`src/rtl/led_pkg.sv`:
```
// Shared encodings and cycle-length helper for the LED pattern engine and its pattern map.
package led_pkg;

  typedef enum logic [1:0] {
    MODE_FILL_DRAIN = 2'd0,
    MODE_CHASE      = 2'd1,
    MODE_BOUNCE     = 2'd2,
    MODE_BLINK      = 2'd3
  } mode_e;

  typedef enum logic [1:0] {
    ST_IDLE = 2'd0,
    ST_RUN  = 2'd1,
    ST_DONE = 2'd2
  } state_e;

  // Number of pattern steps in one full cycle of the given mode.
  function automatic int unsigned cycle_len(input mode_e m, input int unsigned width);
    case (m)
      MODE_FILL_DRAIN: return 2 * width;
      MODE_CHASE:      return width;
      MODE_BOUNCE:     return 2 * width - 2;
      default:         return 2;
    endcase
  endfunction

endpackage

```
`src/rtl/led_pattern_map.sv`:
```
// Combinational (mode, dir, idx) -> LED pattern lookup; dir=1 bit-reverses the result.
module led_pattern_map
  import led_pkg::*;
#(
  parameter  int unsigned WIDTH = 18,
  localparam int unsigned IW    = $clog2(2 * WIDTH)
) (
  input  mode_e            i_mode,
  input  logic             i_dir,
  input  logic [IW-1:0]    i_idx,
  output logic [WIDTH-1:0] o_pattern
);

  int unsigned      w_idx;
  int unsigned      w_fill;
  int unsigned      w_pos;
  logic [WIDTH-1:0] w_fwd;

  always_comb begin
    // NOTE: every variable gets a value before any branch so no latch can be inferred.
    w_fwd     = '0;
    o_pattern = '0;
    w_idx     = 32'(i_idx);
    // Fill count climbs to WIDTH ones, then drains down to zero ones on the last step.
    w_fill    = (w_idx < WIDTH) ? w_idx + 1 : 2 * WIDTH - 1 - w_idx;
    w_pos     = (w_idx < WIDTH) ? w_idx : 2 * WIDTH - 2 - w_idx;

    for (int unsigned i = 0; i < WIDTH; i++) begin
      case (i_mode)
        MODE_FILL_DRAIN: w_fwd[i] = (i < w_fill);
        MODE_CHASE:      w_fwd[i] = (i == w_idx);
        MODE_BOUNCE:     w_fwd[i] = (i == w_pos);
        default:         w_fwd[i] = (w_idx == 0);
      endcase
    end

    for (int unsigned i = 0; i < WIDTH; i++) begin
      o_pattern[i] = i_dir ? w_fwd[WIDTH-1-i] : w_fwd[i];
    end
  end

endmodule

```
`src/rtl/led_pattern_engine.sv`:
```
// LED sequence engine: start/done level handshake, step-paced pattern index, repeat counter.
module led_pattern_engine
  import led_pkg::*;
#(
  parameter int unsigned WIDTH    = 18,
  parameter int unsigned REPEAT_W = 4
) (
  input  logic                clk,
  input  logic                async_rs_n,
  input  logic                start,
  input  logic                step_en,
  input  logic [1:0]          mode,
  input  logic                dir,
  input  logic [REPEAT_W-1:0] repeats,
  output logic [WIDTH-1:0]    out,
  output logic                busy,
  output logic                done
);

  localparam int unsigned IW = $clog2(2 * WIDTH);

  state_e              r_state;
  logic [IW-1:0]       r_idx;
  logic [REPEAT_W-1:0] r_rep_cnt;
  mode_e               r_mode;
  logic                r_dir;
  logic [REPEAT_W-1:0] r_repeats;
  logic [WIDTH-1:0]    r_out;
  logic                r_busy;
  logic                r_done;

  state_e              w_next_state;
  logic [IW-1:0]       w_next_idx;
  logic [REPEAT_W-1:0] w_next_rep;
  logic                w_launch;
  mode_e               w_map_mode;
  logic                w_map_dir;
  logic [IW-1:0]       w_last_idx;
  logic [REPEAT_W-1:0] w_rep_inc;
  logic [WIDTH-1:0]    w_pattern;

  assign w_last_idx = IW'(cycle_len(r_mode, WIDTH) - 1);
  assign w_rep_inc  = r_rep_cnt + REPEAT_W'(1);

  // At launch the pattern must come from the live inputs, not the not-yet-latched copies.
  assign w_map_mode = w_launch ? mode_e'(mode) : r_mode;
  assign w_map_dir  = w_launch ? dir : r_dir;

  led_pattern_map #(.WIDTH(WIDTH)) u_map (
    .i_mode    (w_map_mode),
    .i_dir     (w_map_dir),
    .i_idx     (w_next_idx),
    .o_pattern (w_pattern)
  );

  always_comb begin
    w_next_state = r_state;
    w_next_idx   = r_idx;
    w_next_rep   = r_rep_cnt;
    w_launch     = 1'b0;

    case (r_state)
      ST_IDLE: begin
        if (start) begin
          w_launch     = 1'b1;
          w_next_idx   = '0;
          w_next_rep   = '0;
          w_next_state = ST_RUN;
        end
      end
      ST_RUN: begin
        if (!start) begin
          w_next_state = ST_IDLE;
          w_next_idx   = '0;
        end else if (step_en) begin
          if (r_idx == w_last_idx) begin
            w_next_idx = '0;
            if (r_repeats != '0) begin
              w_next_rep = w_rep_inc;
              if (w_rep_inc == r_repeats) w_next_state = ST_DONE;
            end
          end else begin
            w_next_idx = r_idx + IW'(1);
          end
        end
      end
      ST_DONE: begin
        if (!start) w_next_state = ST_IDLE;
      end
      default: w_next_state = ST_IDLE;
    endcase
  end

  // NOTE: sequential state uses non-blocking assignments so all registers update from pre-edge values.
  always_ff @(posedge clk or negedge async_rs_n) begin
    if (!async_rs_n) begin
      r_state   <= ST_IDLE;
      r_idx     <= '0;
      r_rep_cnt <= '0;
      r_mode    <= MODE_FILL_DRAIN;
      r_dir     <= 1'b0;
      r_repeats <= '0;
      r_out     <= '0;
      r_busy    <= 1'b0;
      r_done    <= 1'b0;
    end else begin
      r_state   <= w_next_state;
      r_idx     <= w_next_idx;
      r_rep_cnt <= w_next_rep;
      if (w_launch) begin
        r_mode    <= mode_e'(mode);
        r_dir     <= dir;
        r_repeats <= repeats;
      end
      // The LEDs show pattern(idx) only while running; IDLE and DONE force them dark.
      r_out  <= (w_next_state == ST_RUN) ? w_pattern : '0;
      r_busy <= (w_next_state == ST_RUN);
      r_done <= (w_next_state == ST_DONE);
    end
  end

  assign out  = r_out;
  assign busy = r_busy;
  assign done = r_done;

endmodule

```
`config.mk`:
```
export PLATFORM = asap7
export DESIGN_NAME = led_pattern_engine
export DESIGN_NICKNAME = d
export VERILOG_FILES = /design/src/rtl/led_pkg.sv /design/src/rtl/led_pattern_map.sv /design/src/rtl/led_pattern_engine.sv
export SDC_FILE = /design/constraint.sdc
export NUM_CORES = 1
export LEC_CHECK = 0
export ABC_AREA = 1
export BUFFER_PORTS_ARGS = -buffer_cell BUFx4_ASAP7_75t_R
export CORE_ASPECT_RATIO = 1.4
export CORE_MARGIN = 2
export CORE_UTILIZATION = 42
export CORNER = BC
export DETAILED_ROUTE_END_ITERATION = 12
export PLACE_DENSITY = 0.6
export SYNTH_ARGS = -nofsm -noshare
export SYNTH_HDL_FRONTEND = slang
export SYNTH_HIERARCHICAL = 1
export SYNTH_MINIMUM_KEEP_SIZE = 0
export SYNTH_SLANG_ARGS = --single-unit
```
`constraint.sdc`:
```
# times in ps, capacitances in fF
create_clock -name clk -period 380 [get_ports clk]
set_clock_uncertainty 5 [all_clocks]
set_input_delay 38 -clock clk [delete_from_list [all_inputs] [get_ports clk]]
set_output_delay 38 -clock clk [all_outputs]
set_load 5 [all_outputs]
```
`asap7_excerpts/config.mk`:
```
# Excerpt of asap7/config.mk
# A value set with ?= is a default, which the design's own settings replace.
export DONT_USE_CELLS          = *x1p*_ASAP7* *xp*_ASAP7*
export DONT_USE_CELLS          += SDF* ICG*
export MIN_ROUTING_LAYER       ?= M2
export MIN_CLK_ROUTING_LAYER   ?= M4
export MAX_ROUTING_LAYER       ?= M7
```
`asap7_excerpts/tech.lef`:
```
# Excerpt of asap7/lef/asap7_tech_1x_201209.lef
LAYER M1
  TYPE ROUTING ;
  DIRECTION VERTICAL ;
  PITCH 0.036 ;
  WIDTH 0.018 ;
END M1
LAYER M2
  TYPE ROUTING ;
  DIRECTION HORIZONTAL ;
  WIDTH 0.018 ;
  PITCH 0.045 0.036 ;
END M2
LAYER M3
  TYPE ROUTING ;
  DIRECTION VERTICAL ;
  PITCH 0.036 ;
  WIDTH 0.018 ;
END M3
LAYER M4
  TYPE ROUTING ;
  DIRECTION HORIZONTAL ;
  PITCH 0.048 ;
  WIDTH 0.024 ;
END M4
LAYER M5
  TYPE ROUTING ;
  DIRECTION VERTICAL ;
  PITCH 0.048 ;
  WIDTH 0.024 ;
END M5
LAYER M6
  TYPE ROUTING ;
  DIRECTION HORIZONTAL ;
  PITCH 0.064 ;
  WIDTH 0.032 ;
END M6
LAYER M7
  TYPE ROUTING ;
  DIRECTION VERTICAL ;
  PITCH 0.064 ;
  WIDTH 0.032 ;
  TYPE ROUTING ;
  DIRECTION VERTICAL ;
END M7
# Excerpt of asap7/lef/asap7sc7p5t_28_R_1x_220121a.lef
SITE asap7sc7p5t
  CLASS CORE ;
  SIZE 0.054 BY 0.270 ;
END asap7sc7p5t
```
`asap7_excerpts/setRC.tcl`:
```
# Excerpt of asap7/setRC.tcl
# Resistance in kohm and capacitance in fF, per um of wire. Final timing uses extracted values instead.
set_layer_rc -layer M2 -resistance 4.62311E-02 -capacitance 1.84542E-01
set_layer_rc -layer M3 -resistance 3.63251E-02 -capacitance 1.53955E-01
set_layer_rc -layer M4 -resistance 2.03083E-02 -capacitance 1.89434E-01
set_layer_rc -layer M5 -resistance 1.93005E-02 -capacitance 1.71593E-01
set_layer_rc -layer M6 -resistance 1.18619E-02 -capacitance 1.76146E-01
set_layer_rc -layer M7 -resistance 1.25311E-02 -capacitance 1.47030E-01
set_wire_rc -signal -resistance 3.23151E-02 -capacitance 1.73323E-01
set_wire_rc -clock -resistance 5.13971E-02 -capacitance 1.44549E-01
```
`asap7_excerpts/cells.lib`:
```
/* Parts of the Liberty data used for synthesis and timing (excerpt, values as in the source).
   Cells: for some kinds of gate, the type with the most total area after synthesis of run 1. It
   also covers part of the worst setup path after synthesis of run 1. Some of that path's arcs have
   their delay table, with only the index points near the path's slews and loads. All files have the
   units and conditions of the first. Everything else is left out. */
/* asap7/lib/NLDM/asap7sc7p5t_INVBUF_RVT_FF_nldm_220122.lib.gz */
library (asap7sc7p5t_INVBUF_RVT_FF_nldm_211120) {
  delay_model : table_lookup;
  capacitive_load_unit (1,ff);
  leakage_power_unit : "1pW";
  time_unit : "1ps";
  voltage_unit : "1V";
  input_threshold_pct_fall : 50;
  input_threshold_pct_rise : 50;
  nom_temperature : 0;
  nom_voltage : 0.77;
  output_threshold_pct_fall : 50;
  output_threshold_pct_rise : 50;
  slew_lower_threshold_pct_fall : 10;
  slew_lower_threshold_pct_rise : 10;
  slew_upper_threshold_pct_fall : 90;
  slew_upper_threshold_pct_rise : 90;
  operating_conditions (PVT_0P77V_0C) {
    process : 1;
    temperature : 0;
    voltage : 0.77;
  }
  lu_table_template (delay_template_7x7_x1) {
    variable_1 : input_net_transition;
    variable_2 : total_output_net_capacitance;
  }
  cell (INVx1_ASAP7_75t_R) {
    area : 0.04374;
    leakage_power () {
      value : 32.6162;
    }
    pin (Y) {
      direction : output;
      function : "!A";
      timing () {
        related_pin : "A";
        timing_sense : negative_unate;
        timing_type : combinational;
        cell_fall (delay_template_7x7_x1) {
          index_1 ("5, 10, 20, 40");
          index_2 ("0.72, 1.44, 2.88, 5.76");
          values ( \
            "4.69356, 6.37879, 9.72935, 16.3992", \
            "5.91043, 7.93671, 11.3697, 17.9746", \
            "7.4414, 10.1602, 14.3589, 21.2492", \
            "9.35102, 13.0167, 18.6943, 27.2499" \
          );
        }
      }
    }
    pin (A) {
      direction : input;
      capacitance : 0.683716;
      rise_capacitance : 0.683678;
      fall_capacitance : 0.683716;
    }
  }
}
/* asap7/lib/NLDM/asap7sc7p5t_OA_RVT_FF_nldm_211120.lib.gz */
library (asap7sc7p5t_OA_RVT_FF_nldm_211120) {
  cell (OAI21x1_ASAP7_75t_R) {
    area : 0.11664;
    leakage_power () {
      value : 91.5746;
    }
    pin (Y) {
      direction : output;
      function : "(!A1 * !A2) + (!B)";
    }
    pin (A1) {
      direction : input;
      capacitance : 1.23921;
      rise_capacitance : 1.23921;
      fall_capacitance : 1.22492;
    }
    pin (A2) {
      direction : input;
      capacitance : 1.07892;
      rise_capacitance : 1.07761;
      fall_capacitance : 1.07892;
    }
    pin (B) {
      direction : input;
      capacitance : 1.37889;
      rise_capacitance : 1.37827;
      fall_capacitance : 1.37889;
    }
  }
}
/* asap7/lib/NLDM/asap7sc7p5t_SIMPLE_RVT_FF_nldm_211120.lib.gz */
library (asap7sc7p5t_SIMPLE_RVT_FF_nldm_250407) {
  lu_table_template (delay_template_7x7) {
    variable_1 : input_net_transition;
    variable_2 : total_output_net_capacitance;
  }
  cell (NAND2x1_ASAP7_75t_R) {
    area : 0.08748;
    cell_leakage_power : 73.0228;
    leakage_power () {
      value : 73.0228;
    }
    pin (Y) {
      direction : output;
      function : "(!A) + (!B)";
    }
    pin (A) {
      direction : input;
      capacitance : 1.07898;
      rise_capacitance : 1.07898;
      fall_capacitance : 1.04531;
    }
    pin (B) {
      direction : input;
      capacitance : 1.08055;
      rise_capacitance : 1.07894;
      fall_capacitance : 1.08055;
    }
  }
  cell (NAND2x2_ASAP7_75t_R) {
    area : 0.1458;
    pin (Y) {
      direction : output;
      function : "(!A) + (!B)";
      timing () {
        related_pin : "B";
        timing_sense : negative_unate;
        timing_type : combinational;
        cell_fall (delay_template_7x7) {
          index_1 ("20, 40");
          index_2 ("1.44, 2.88, 5.76, 11.52");
          values ( \
            "7.66387, 10.1078, 13.9841, 20.1783", \
            "9.16517, 12.4305, 17.5801, 25.558" \
          );
        }
      }
    }
    pin (A) {
      direction : input;
      capacitance : 2.09909;
      rise_capacitance : 2.09909;
      fall_capacitance : 2.03619;
    }
    pin (B) {
      direction : input;
      capacitance : 2.22176;
      rise_capacitance : 2.21795;
      fall_capacitance : 2.22176;
    }
  }
  cell (NOR2x1_ASAP7_75t_R) {
    area : 0.08748;
    cell_leakage_power : 45.8729;
    leakage_power () {
      value : 45.8729;
    }
    pin (Y) {
      direction : output;
      function : "(!A * !B)";
    }
    pin (A) {
      direction : input;
      capacitance : 1.08944;
      rise_capacitance : 1.05275;
      fall_capacitance : 1.08944;
    }
    pin (B) {
      direction : input;
      capacitance : 1.10419;
      rise_capacitance : 1.10419;
      fall_capacitance : 1.10223;
    }
  }
  cell (NOR2x2_ASAP7_75t_R) {
    area : 0.1458;
    pin (Y) {
      direction : output;
      function : "(!A * !B)";
      timing () {
        related_pin : "B";
        timing_sense : negative_unate;
        timing_type : combinational;
        cell_rise (delay_template_7x7) {
          index_1 ("10, 20, 40");
          index_2 ("5.76, 11.52");
          values ( \
            "13.4041, 20.9057", \
            "16.54, 24.08", \
            "21.14, 30.3126" \
          );
        }
      }
    }
    pin (A) {
      direction : input;
      capacitance : 2.10831;
      rise_capacitance : 2.03878;
      fall_capacitance : 2.10831;
    }
    pin (B) {
      direction : input;
      capacitance : 2.22658;
      rise_capacitance : 2.22658;
      fall_capacitance : 2.22236;
    }
  }
  cell (XOR2x2_ASAP7_75t_R) {
    area : 0.16038;
    pin (Y) {
      direction : output;
      function : "(A * !B) + (!A * B)";
      timing () {
        related_pin : "A";
        timing_sense : non_unate;
        timing_type : combinational;
        cell_fall (delay_template_7x7) {
          index_1 ("5, 10, 20");
          index_2 ("1.44, 2.88");
          values ( \
            "18.7489, 21.3266", \
            "20.2846, 22.86", \
            "23.4707, 26.0325" \
          );
        }
      }
    }
    pin (A) {
      direction : input;
      capacitance : 0.995826;
      rise_capacitance : 0.918719;
      fall_capacitance : 0.995826;
    }
    pin (B) {
      direction : input;
      capacitance : 1.08174;
      rise_capacitance : 1.08174;
      fall_capacitance : 1.0752;
    }
  }
}
/* asap7/lib/NLDM/asap7sc7p5t_SEQ_RVT_FF_nldm_220123.lib */
library (asap7sc7p5t_SEQ_RVT_FF_nldm_220123) {
  cell (DFFASRHQNx1_ASAP7_75t_R) {
    area : 0.37908;
    leakage_power () {
      value : 190.671;
    }
    pin (QN) {
      direction : output;
      function : "IQN";
    }
    pin (CLK) {
      direction : input;
      capacitance : 0.503152;
      rise_capacitance : 0.503152;
      fall_capacitance : 0.502958;
    }
    pin (D) {
      direction : input;
      capacitance : 0.623429;
      rise_capacitance : 0.623429;
      fall_capacitance : 0.620511;
    }
    pin (RESETN) {
      direction : input;
      capacitance : 0.802909;
      rise_capacitance : 0.802909;
      fall_capacitance : 0.800303;
    }
    pin (SETN) {
      direction : input;
      capacitance : 1.16446;
      rise_capacitance : 1.16211;
      fall_capacitance : 1.16446;
    }
    ff (IQN,IQNN) {
      clear : "!SETN";
      clocked_on : "CLK";
      next_state : "!D";
      preset : "!RESETN";
    }
  }
}
```
### Use of the excerpt's cells after synthesis of run 1

Cells by type:

| library cell | count | area (um^2) |
|---|---|---|
| DFFASRHQNx1 | 37 | 14.026 |
| NAND2x1 | 82 | 7.173 |
| OAI21x1 | 46 | 5.365 |
| NOR2x1 | 43 | 3.762 |
| INVx1 | 78 | 3.412 |
| NAND2x2 | 14 | 2.041 |
| NOR2x2 | 13 | 1.895 |
| XOR2x2 | 7 | 1.123 |
| types not in the excerpt (25) | 112 | 12.714 |
| total | 432 | 51.511 |

### Slew, load and delay along the worst setup path after synthesis of run 1

OpenSTA, ideal clock, no wires.

| start of the path | value |
|---|---|
| path kind | flip-flop to flip-flop |
| launch clock arrival | 0.0 ps |

Arc by arc:

| library cell | arc | edges | slew at the input (ps) | fanout | load capacitance (fF) | cell delay (ps) | arrival at the output (ps) |
|---|---|---|---|---|---|---|---|
| DFFASRHQNx1 | CLK -> QN | rise -> fall | 0.0 | 4 | 4.09 | 49.3 | 49.3 |
| INVx1 | A -> Y | fall -> rise | 32.6 | 4 | 2.82 | 19.2 | 68.5 |
| AND3x1 | C -> Y | rise -> rise | 24.3 | 2 | 2.00 | 23.7 | 92.3 |
| NAND2x1 | B -> Y | rise -> fall | 16.7 | 2 | 2.33 | 11.5 | 103.8 |
| NOR2x1 | B -> Y | fall -> rise | 15.4 | 2 | 2.16 | 12.9 | 116.6 |
| XOR2x2 | A -> Y | rise -> fall | 17.7 | 1 | 1.08 | 22.1 | 138.7 |
| OAI21x1 | A2 -> Y | fall -> rise | 8.1 | 6 | 6.27 | 22.6 | 161.3 |
| NOR2x2 | B -> Y | rise -> fall | 43.7 | 6 | 5.64 | 20.4 | 181.8 |
| AOI21x1 | B -> Y | fall -> rise | 24.3 | 7 | 8.71 | 34.1 | 215.9 |
| NAND2x1 | A -> Y | rise -> fall | 56.2 | 1 | 1.08 | 10.8 | 226.6 |
| NAND2x1 | B -> Y | fall -> rise | 13.7 | 2 | 2.17 | 13.1 | 239.7 |
| NAND2x1 | B -> Y | rise -> fall | 19.5 | 1 | 2.22 | 11.9 | 251.6 |
| NOR2x2 | B -> Y | fall -> rise | 15.8 | 4 | 8.87 | 19.3 | 270.9 |
| NAND2x2 | B -> Y | rise -> fall | 31.5 | 4 | 4.61 | 14.2 | 285.1 |
| OAI21x1 | A1 -> Y | fall -> rise | 18.7 | 2 | 2.16 | 15.6 | 300.7 |
| NAND2x1 | B -> Y | rise -> fall | 20.5 | 1 | 2.22 | 12.1 | 312.8 |
| NAND2x2 | B -> Y | fall -> rise | 16.0 | 1 | 0.68 | 7.9 | 320.8 |
| INVx1 | A -> Y | rise -> fall | 10.1 | 1 | 2.11 | 9.5 | 330.3 |
| NOR2x2 | A -> Y | fall -> rise | 12.6 | 1 | 0.62 | 7.2 | 337.6 |

| end of the path | value |
|---|---|
| arrival time | 337.6 ps |
| data required time | 360.2 ps |
| path slack | 22.6 ps |

==> results.yml, run 1 <==
worst_setup_path:
  r2r_cells: 19
  start_kind: "flop"
  timing.rr.end: "out[12]$_DFF_PN0_"
  cp.required_ps: 403
  crit_fanout: 7
  critPathKind: "flop to flop"
  timing.rr.start: "r_mode[0]$_DFF_PN0_"
  end_kind: "flop"
  regToRegSetupSlack_ps: 18
  cp.arrival_ps: 385
place:
  port_buffers: 30
  gp_congestion: 0.536
  dp_hpwl_um: 753
  pre_cts_ws_ps: 5.00
synthesis:
  synth.area.top_cells: "DFFASRHQNx1 (27%), NAND2x1 (14%), OAI21x1 (10%)"
  yosysMostFrequentCell: "NAND2x1"
  synthFlopType: "DFFASRHQNx1"
  synth-seq-cells: 37
  ys_types: 33
  synth_top_area_share_pct: 27.2
  syn_area_per_cell_um2: 0.119
  syn_inst: 432
  syn_area_um2: 51.5
  synth-seq-area-share_pct: 27.2
  synth_common_cells: "NAND2x1 (82), INVx1 (78), OAI21x1 (46), NOR2x1 (43), DFFASRHQNx1 (37)"
  synth_area_leader_cell: "DFFASRHQNx1"
  async_flop_share_pct: 100
  yosysWarnings: 33
power_and_ir_drop:
  max-vdd-ir-drop_mv: 2.26
  p_leak_nw: 32.8
  power_density_nw_per_um2: 8420
cells_and_area:
  syn2layout_area_growth_pct: 16.4
  multi_input_area_um2: 32.1
  drive_gt1_share_pct: 24.8
  nFillCells: 675
  n_antenna_cell: 0
  regArea_um2: 14.0
  nets: 523
status:
  outcome: "finished clean"
floorplanning:
  rows: 47
  die_y_um: 17.1
  die_w_um: 13.4
  start_util_pct: 43.7
  ios: 31
  die_area_um2: 228
  core_um2: 118
routing:
  m4_length_um: 37
  vias: 3338
  drtAntennaViolNets: 0
  wl_m2_um: 323
  drt_iter0_drc: 68
  avgRoutedWirePerCell_um: 1.43
  route.detailed.drc: 0
  m3_length_um: 476
  top_layer_used: "M5"
  routed_wl_um: 869
  first_pass_iters: 3
  avgViaCountPerCell: 5.50
grt:
  grt_max_degree: 38
  grt_pass1_wl_um: 1490
  grt_overflow: 0
  grt_usage_pct: 4.86
  grt_pass1_vias: 3177
clock_tree:
  root_buffer: "BUFx4"
  cts_made_buffers: 5
  clk_latency_ps: 43
  path_clk_slew_ps: 19
  cts_tree: "done"
  cts.sinks: 37
  cts-htree-levels: 2
  cts_buffer_depth: 2
timing:
  fmax_mhz: 2760
  worst_pin_slew_ps: 83.1
  final_hold_viol_count: 0
  drv_slew: 0
  slew_headroom_pct: 74.0
  rsz0062_at_grt: "no"
  fin_crit_sh_pct: 95.3
  setup_slack_ps: 17.9
  fin_tns_setup_ps: 0
  fin_crit_ps: 362
  setup_viol: 0
hold_path:
  hp-class: "input pin to asynchronous set/reset pin"
run:
  max-cap-violations: 0
-- area by class of cell --
type	count	area share [%]
clock buffers	5	0.851
clock inverters	3	0.413
inverters	85	6.42
multi-input cells	296	53.5
flip-flops and latches	37	23.4
well taps	94	4.57
tie cells	37	2.70
repair buffers	50	8.12
-- cells by family after synthesis --
group                  Yosys count  share of synthesized area, %
AO/OA/AOI/OAI                   93                          21.0
AND/OR/NAND/NOR                193                          38.0
other                            1                        0.0849
buffers and inverters           98                          10.5
flip-flops                      37                          27.2
XOR/XNOR                        10                          3.14
-- what timing repair did --
item | 4_1_cts | 5_1_grt
setup endpoints to repair | 0 | 16
endpoints found under the hold margin | 0 | 0
gates resized for setup | 0 | 1
hold buffers | 0 | 0
setup buffers | 0 | 6
-- flip-flops by register name (all words and copies together) (netlist names) --
register	count
busy	1
done	1
out	18
r_dir	1
r_idx	6
r_mode	2
r_rep_cnt	4
r_repeats	4
-- worst max-delay path, stage by stage, from the launching register on --
cell and delay (ps):
DFFASRHQNx1 56, NOR2x1 16, NOR2x1 11, NOR3x1 13
NAND2x2 15, NAND2x2 13, OAI21x1 10, AND2x2 24
NOR2x2 16, AOI21x1 34, NAND2x1 11, NAND2x1 13
NAND2x1 12, NOR2x2 19, NAND2x2 15, NOR2x1 15
OAI21x1 12, NAND2x2 12, INVx1 10, NOR2x2 7
-- layer usage --
metal,GRT usage (%),vias up
M1,-,1447
M2,10.0,1777
M3,10.5,93
M4,1.19,21
M5,1.66,0
M6,0,0
M7,0,-
-- per-stage QoR --
step,util (%),power (mW),std cells,hold WS (ps),area (um^2)
floorplan,-,0.379,468,16.1,53.1
global placement,49.7,0.417,593,41.2,58.6
detailed placement,49.7,0.419,593,42.1,58.6
CTS,50.4,0.510,601,1.14,59.4
global route,50.9,0.529,607,0.986,60.0
finish,50.9,0.505,607,1.60,60.0
-- report_power, final --
group / switching (mW) / internal (mW) / leakage (nW)
Sequential: 0.0164 / 0.127 / 4.00
Clock: 0.0546 / 0.0365 / 0.560
Combinational: 0.170 / 0.101 / 28.2
-- cells in the final DEF (no fill, tap or decap), types with 13 or more instances in the layout --
cell / count
NAND2x1: 81
NOR2x1: 43
AND2x2: 13
BUFx3: 19
AOI21x1: 26
INVx1: 78
DFFASRHQNx1: 37
TIEHIx1: 37
BUFx4: 35
OAI21x1: 46
NOR2x2: 13
NAND2x2: 15
-- worst max-delay path by stage --
stage                                   start                end  slack [ps]  cells past startpoint
final                     r_mode[0]$_DFF_PN0_  out[12]$_DFF_PN0_          18                     19
after global routing      r_mode[0]$_DFF_PN0_  out[11]$_DFF_PN0_           4                     19
after CTS                  r_idx[4]$_DFF_PN0_  out[12]$_DFF_PN0_          10                     19
after detailed placement              step_en  out[11]$_DFF_PN0_           5                     20
after global placement                step_en  out[12]$_DFF_PN0_           9                     20
after floorplan            r_idx[1]$_DFF_PN0_  out[11]$_DFF_PN0_          23                     18
No activity file was read; power rests on OpenSTA's default activity.
==> run 2: changes to the inputs <==
--- a/config.mk
+++ b/config.mk
@@ -8,11 +8,12 @@
 export ABC_AREA = 1
 export BUFFER_PORTS_ARGS = -buffer_cell BUFx4_ASAP7_75t_R
 export CORE_ASPECT_RATIO = 1.4
-export CORE_MARGIN = 2
 export CORE_UTILIZATION = 42
 export CORNER = BC
+export CTS_BUF_LIST = BUFx16f_ASAP7_75t_R
 export DETAILED_ROUTE_END_ITERATION = 12
 export PLACE_DENSITY = 0.6
+export SETUP_SLACK_MARGIN = 30.0
 export SYNTH_ARGS = -nofsm -noshare
 export SYNTH_HDL_FRONTEND = slang
 export SYNTH_HIERARCHICAL = 1
==> run 2 against run 1 <==
Die area decreased by 25%. Design area increased by 7.1%. Clock power increased by 100%. Sequential share of layout area decreased by 1.6 points. Critical path type unchanged. Register-to-register slack improved by 19 ps. Highest routed layer unchanged. Largest cell class unchanged. Via count increased by 4.7%. Global-route usage increased by 1.8 points.
==> results.yml, run 2 (same netlist as run 1, synthesis figures left out) <==
run:
  max-cap-violations: 0
floorplanning:
  die_y_um: 15.1
  die_area_um2: 172
  ios: 31
  start_util_pct: 42.8
  die_w_um: 11.4
  core_um2: 120
  rows: 48
worst_setup_path:
  cp.required_ps: 391
  slowest_delay_ps: 44
  cp.arrival_ps: 355
  regToRegSetupSlack_ps: 37
  cpLargestDelayFamily: "simple AND/OR/NAND/NOR gates"
  slowest_stage: "DFFASRHQNx1"
  cp_cell_sequence: "NOR2x1 -> AND3x4 -> NAND2x2 -> NOR2x2 -> XOR2x2 -> OAI21x1 -> NOR2x2 -> BUFx3 -> AND2x2 -> AOI21x1 -> NAND2x1 -> AOI21x1 -> NAND2x2 -> OAI21x1 -> NAND2x1 -> NAND2x1 -> INVx1 -> NOR2x2"
  cp_num_buf_inv: 2
  start_kind: "flop"
  crit_fanout: 4
  end_kind: "flop"
  critPathKind: "flop to flop"
grt:
  grt_pass1_vias: 3357
  grt_usage_pct: 6.70
  grt_overflow: 0
  grt_pass1_wl_um: 1510
  grt_max_degree: 38
place:
  gp_congestion: 0.550
  pre_cts_ws_ps: 3.16
  placed_cells: 596
  dp_hpwl_um: 721
  port_buffers: 30
timing:
  hold_ws_ps: 12.4
  fin_crit_ps: 343
  slew_headroom_pct: 73.7
  final_hold_viol_count: 0
  rsz0062_at_grt: "yes"
  setup_slack_ps: 36.6
  drv_slew: 0
  fmax_mhz: 2910
  setup_viol: 0
  worst_pin_slew_ps: 84.1
  fin_tns_setup_ps: 0
  fin_crit_sh_pct: 90.4
routing:
  avgRoutedWirePerCell_um: 1.39
  avgViaCountPerCell: 5.51
  first_pass_iters: 3
  routed_wl_um: 881
  wl_m2_um: 306
  drtAntennaViolNets: 0
  route.detailed.drc: 0
  m4_length_um: 42
  drt_iter0_drc: 37
  m3_length_um: 508
  vias: 3495
cells_and_area:
  syn2layout_area_growth_pct: 24.7
  layout_common_cells: "NAND2x1 (78), INVx1 (72), OAI21x1 (46), BUFx3 (41), NOR2x1 (39)"
  n_antenna_cell: 0
  drive_gt1_share_pct: 31.4
  nets: 548
  final_cells: 634
  largest_register_ffs: 18
  postLayoutCoreUtil_pct: 53.4
  layout_commonest_cell: "NAND2x1"
hold_path:
  hp-class: "input pin to asynchronous set/reset pin"
power_and_ir_drop:
  max-vdd-ir-drop_mv: 2.97
  p_leak_nw: 38.0
  power_density_nw_per_um2: 9470
status:
  outcome: "finished clean"
clock_tree:
  cts_made_buffers: 5
  path_clk_slew_ps: 9
  cts_buffer_depth: 2
  cts_hold_buf: 0
  clk_latency_ps: 32
  cts_tree: "done"
  cts.sinks: 37
  root_buffer: "BUFx16f"
  cts-htree-levels: 2
[run 2: cell count changes in the layout (fill, tap and decap cells not counted), moves of 4 or more]
| cell | delta |
|---|---|
| INVx1 | -6 |
| BUFx4 | -5 |
| INVx2 | +8 |
| BUFx3 | +22 |
| NOR2x1 | -4 |
| BUFx16f | +5 |
| NOR2x2 | +4 |
[run 2: cell type report]
cell class                 count  area [um^2]
clock buffer                   5         1.60
multi-input combinational    296         32.8
tap                           96         2.80
inverter                      85         3.95
timing repair buffer          75         7.23
sequential                    37         14.0
fill                         692         56.1
clock inverter                 3        0.175
tie                           37         1.62
[run 2: what timing repair did]
action	4_1_cts	5_1_grt
setup endpoints to repair	18	18
setup buffers	14	16
hold endpoints to repair	0	0
gates resized for setup	12	7
pin swaps	21	35
[run 2: final timing paths]
path	cells past startpoint	to	from
setup / recovery	18	out[13]$_DFF_PN0_	r_idx[0]$_DFF_PN0_
hold / removal	1	r_rep_cnt[1]$_DFFE_PN0P_	async_rs_n
setup reg to reg	18	out[13]$_DFF_PN0_	r_idx[0]$_DFF_PN0_
hold reg to reg	1	r_rep_cnt[2]$_DFFE_PN0P_	r_rep_cnt[2]$_DFFE_PN0P_
max in group asynchronous	1	r_idx[5]$_DFF_PN0_	async_rs_n
min in group clk	2	r_repeats[0]$_DFFE_PN0P_	repeats[0]
[run 2: routing by layer]
metal	GRT usage [%]	part of all wire, %	vias to the layer above
M1	-	-	1497
M2	13.3	35	1887
M3	15.5	58	90
M4	1.44	4.8	21
M5	1.81	2.7	0
M6	0	0	0
M7	0	0	-
[run 2: through the flow]
step	cell area, um^2	power, mW
detailed placement	58.8	0.416
floorplan	53.1	0.380
global route	64.2	0.631
CTS	62.4	0.609
global placement	58.8	0.415
finish	64.2	0.608
[run 2: where the power goes]
part	switching, mW	total [mW]	internal, mW	leakage, nW
clock	0.0618	0.184	0.122	1.73
combinational	0.175	0.280	0.106	32.2
sequential	0.0155	0.144	0.128	4.00
total	0.252	0.608	0.356	38.0
[run 2: worst register-to-register path: stages, from the launching register on]
cell         delay, ps
DFFASRHQNx1         44
NOR2x1              18
AND3x4              25
NAND2x2             11
NOR2x2              12
XOR2x2              20
OAI21x1             19
NOR2x2              17
BUFx3               20
AND2x2              18
AOI21x1             17
NAND2x1             14
AOI21x1             17
NAND2x2             16
OAI21x1             19
NAND2x1             10
NAND2x1              9
INVx1               10
NOR2x2               8
==> run 3: changes to the inputs <==
--- a/config.mk
+++ b/config.mk
@@ -8,6 +8,7 @@
 export ABC_AREA = 1
 export BUFFER_PORTS_ARGS = -buffer_cell BUFx4_ASAP7_75t_R
 export CORE_ASPECT_RATIO = 1.4
+export CORE_MARGIN = 2.5
 export CORE_UTILIZATION = 42
 export CORNER = BC
 export CTS_BUF_LIST = BUFx16f_ASAP7_75t_R
==> constraint.sdc (replaced) <==
# times in ps, capacitances in fF
create_clock -name clk -period 334 [get_ports clk]
set_clock_uncertainty 5 [all_clocks]
set_input_delay 33.4 -clock clk [delete_from_list [all_inputs] [get_ports clk]]
set_output_delay 33.4 -clock clk [all_outputs]
set_load 5 [all_outputs]
==> run 3 against run 2 <==
The run now ends with negative setup slack unresolved. Hold slack lost 4.7 ps. Flip-flop and latch count did not move. Critical path depth grew 1. Combinational power increased by 21%. Design area increased by 7.0%. Critical endpoint is now out[9]$_DFF_PN0_. Largest power group unchanged. Highest routed layer unchanged.
==> results.yml, run 3 (same netlist as run 1, synthesis figures left out) <==
status:
  outcome: "finished with violations"
  violations: "negative setup slack"
floorplanning:
  die_y_um: 18.1
  core_um2: 118
  start_util_pct: 43.7
  ios: 31
  die_area_um2: 260
  rows: 47
  die_w_um: 14.4
worst_setup_path:
  r2r_cells: 19
  cp.required_ps: 347
  timing.rr.end: "out[9]$_DFF_PN0_"
  slowest_stage: "DFFASRHQNx1"
  cp_cell_sequence: "INVx2 -> AND3x4 -> NAND2x2 -> NOR2x1 -> XOR2x2 -> OAI21x1 -> NOR2x2 -> AOI21x1 -> BUFx6f -> NAND2x2 -> NAND2x1 -> NAND2x1 -> NOR2x2 -> NAND2x2 -> OAI21x1 -> NAND2x1 -> NAND2x1 -> INVx1 -> NOR2x2"
  crit_fanout: 7
  timing.rr.start: "r_idx[1]$_DFF_PN0_"
  end_kind: "flop"
  critPathKind: "flop to flop"
  slowest_delay_ps: 56
  startpoint: "r_idx[1]$_DFF_PN0_"
  cp.arrival_ps: 360
  crit_top_cell: "NAND2x1"
  regToRegSetupSlack_ps: -14
  crit_path_end: "out[9]$_DFF_PN0_"
  start_kind: "flop"
place:
  dp_hpwl_um: 807
  gp_congestion: 0.533
  port_buffers: 30
  placed_cells: 648
  dpl_cell_area_um2: 63.6
  pre_cts_ws_ps: -18.7
clock_tree:
  cts.sinks: 37
  cts-htree-levels: 2
  root_buffer: "BUFx16f"
  cts_hold_buf: 0
  cts_buffer_depth: 2
  path_clk_slew_ps: 9
  clk_latency_ps: 32
  cts_made_buffers: 5
  cts_tree: "done"
timing:
  drv_slew: 0
  rsz0062_at_grt: "yes"
  fin_tns_setup_ps: -166
  setup_viol: 18
  fin_crit_sh_pct: 104
  setup_slack_ps: -13.6
  fmax_mhz: 2880
  hold_ws_ps: 7.64
  worst_pin_slew_ps: 79.7
  final_hold_viol_count: 0
  fin_crit_ps: 348
  slew_headroom_pct: 75.1
run:
  max-cap-violations: 0
power_and_ir_drop:
  swShare_pct: 41.3
  max-vdd-ir-drop_mv: 4.02
  p_sw_mw: 0.296
  pwr-share-clk_pct: 29.9
  power_frac_comb_pct: 47.2
  p_int_mw: 0.421
  p_leak_nw: 44.3
  total_power_mw: 0.718
  power_density_nw_per_um2: 10400
  seqPwrFrac_pct: 22.9
routing:
  vias: 3597
  drt_iter0_drc: 57
  avgRoutedWirePerCell_um: 1.38
  routed_wl_um: 934
  avgViaCountPerCell: 5.33
  drtAntennaViolNets: 0
  first_pass_iters: 2
  route.detailed.drc: 0
grt:
  grt_pass1_wl_um: 1610
  grt_overflow: 0
  grt_usage_pct: 4.56
  grt_pass1_vias: 3461
  grt_max_degree: 38
cells_and_area:
  fin_area_um2: 68.7
  final_cells: 675
  largest_register_ffs: 18
  layout_common_cells: "NAND2x1 (76), BUFx3 (76), INVx1 (67), OAI21x1 (46), NOR2x1 (39)"
  drive_gt1_share_pct: 37.9
  nets: 591
  multi_input_area_um2: 33.1
  n_antenna_cell: 0
  postLayoutCoreUtil_pct: 58.3
  regArea_um2: 14.0
  syn2layout_area_growth_pct: 33.5
  nFillCells: 660
hold_path:
  hp-class: "input pin to asynchronous set/reset pin"
run 3: changes by cell type in the layout (fill, tap and decap cells not counted), sizes merged:
cell	delta
BUF	+43
run 3: critical path, delay by kind of cell (launching register included):
kind                      cells  cell delay (ps)
xor gates and xnor gates      1               21
and+or+nand+nor              12              152
DFF                           1               56
AOI/OAI and AO/OA             3               49
buffers and inverters         3               43
run 3: how the worst min path moves through the flow:
stage,end,depth (start not counted),startpoint
2_1_floorplan,busy$_DFF_PN0_,0,async_rs_n
3_3_place_gp,r_rep_cnt[2]$_DFFE_PN0P_,1,r_rep_cnt[2]$_DFFE_PN0P_
3_5_place_dp,r_rep_cnt[2]$_DFFE_PN0P_,1,r_rep_cnt[2]$_DFFE_PN0P_
4_1_cts,r_rep_cnt[1]$_DFFE_PN0P_,1,async_rs_n
5_1_grt,r_rep_cnt[1]$_DFFE_PN0P_,1,async_rs_n
6_report,r_rep_cnt[1]$_DFFE_PN0P_,1,async_rs_n
run 3: power by group through the flow:
stage / sequential [mW] / combinational [mW] / clock, mW
floorplan: 0.160 / 0.272 / 0
detailed placement: 0.166 / 0.328 / 0
global route: 0.165 / 0.358 / 0.222
CTS: 0.164 / 0.339 / 0.217
global placement: 0.166 / 0.326 / 0
finish: 0.164 / 0.339 / 0.215
run 3: routing by layer:
layer / vias to the layer above / wire length (um) / global-route usage, %
M7: - / 0 / 0
M6: 0 / 0 / 0
M5: 0 / 30 / 1.19
M4: 29 / 37 / 1.05
M3: 89 / 516 / 10.3
M2: 1895 / 350 / 9.19
M1: 1584 / - / -
run 3: final cells by class:
cell class	instances	share of cell area (%)
tie cells	37	2.35
well taps	94	3.99
clock buffers	5	2.33
inverters	85	5.83
clock inverters	3	0.318
flip-flops and latches	37	20.4
multi-input cells	296	48.1
repair buffers	118	16.7
run 3: what timing repair did:
| action | in CTS | in global routing |
|---|---|---|
| pin swaps | 23 | 38 |
| endpoints found under the setup margin | 18 | 18 |
| gates cloned | 0 | 0 |
| setup buffers | 7 | 12 |
| gates resized for setup | 14 | 15 |
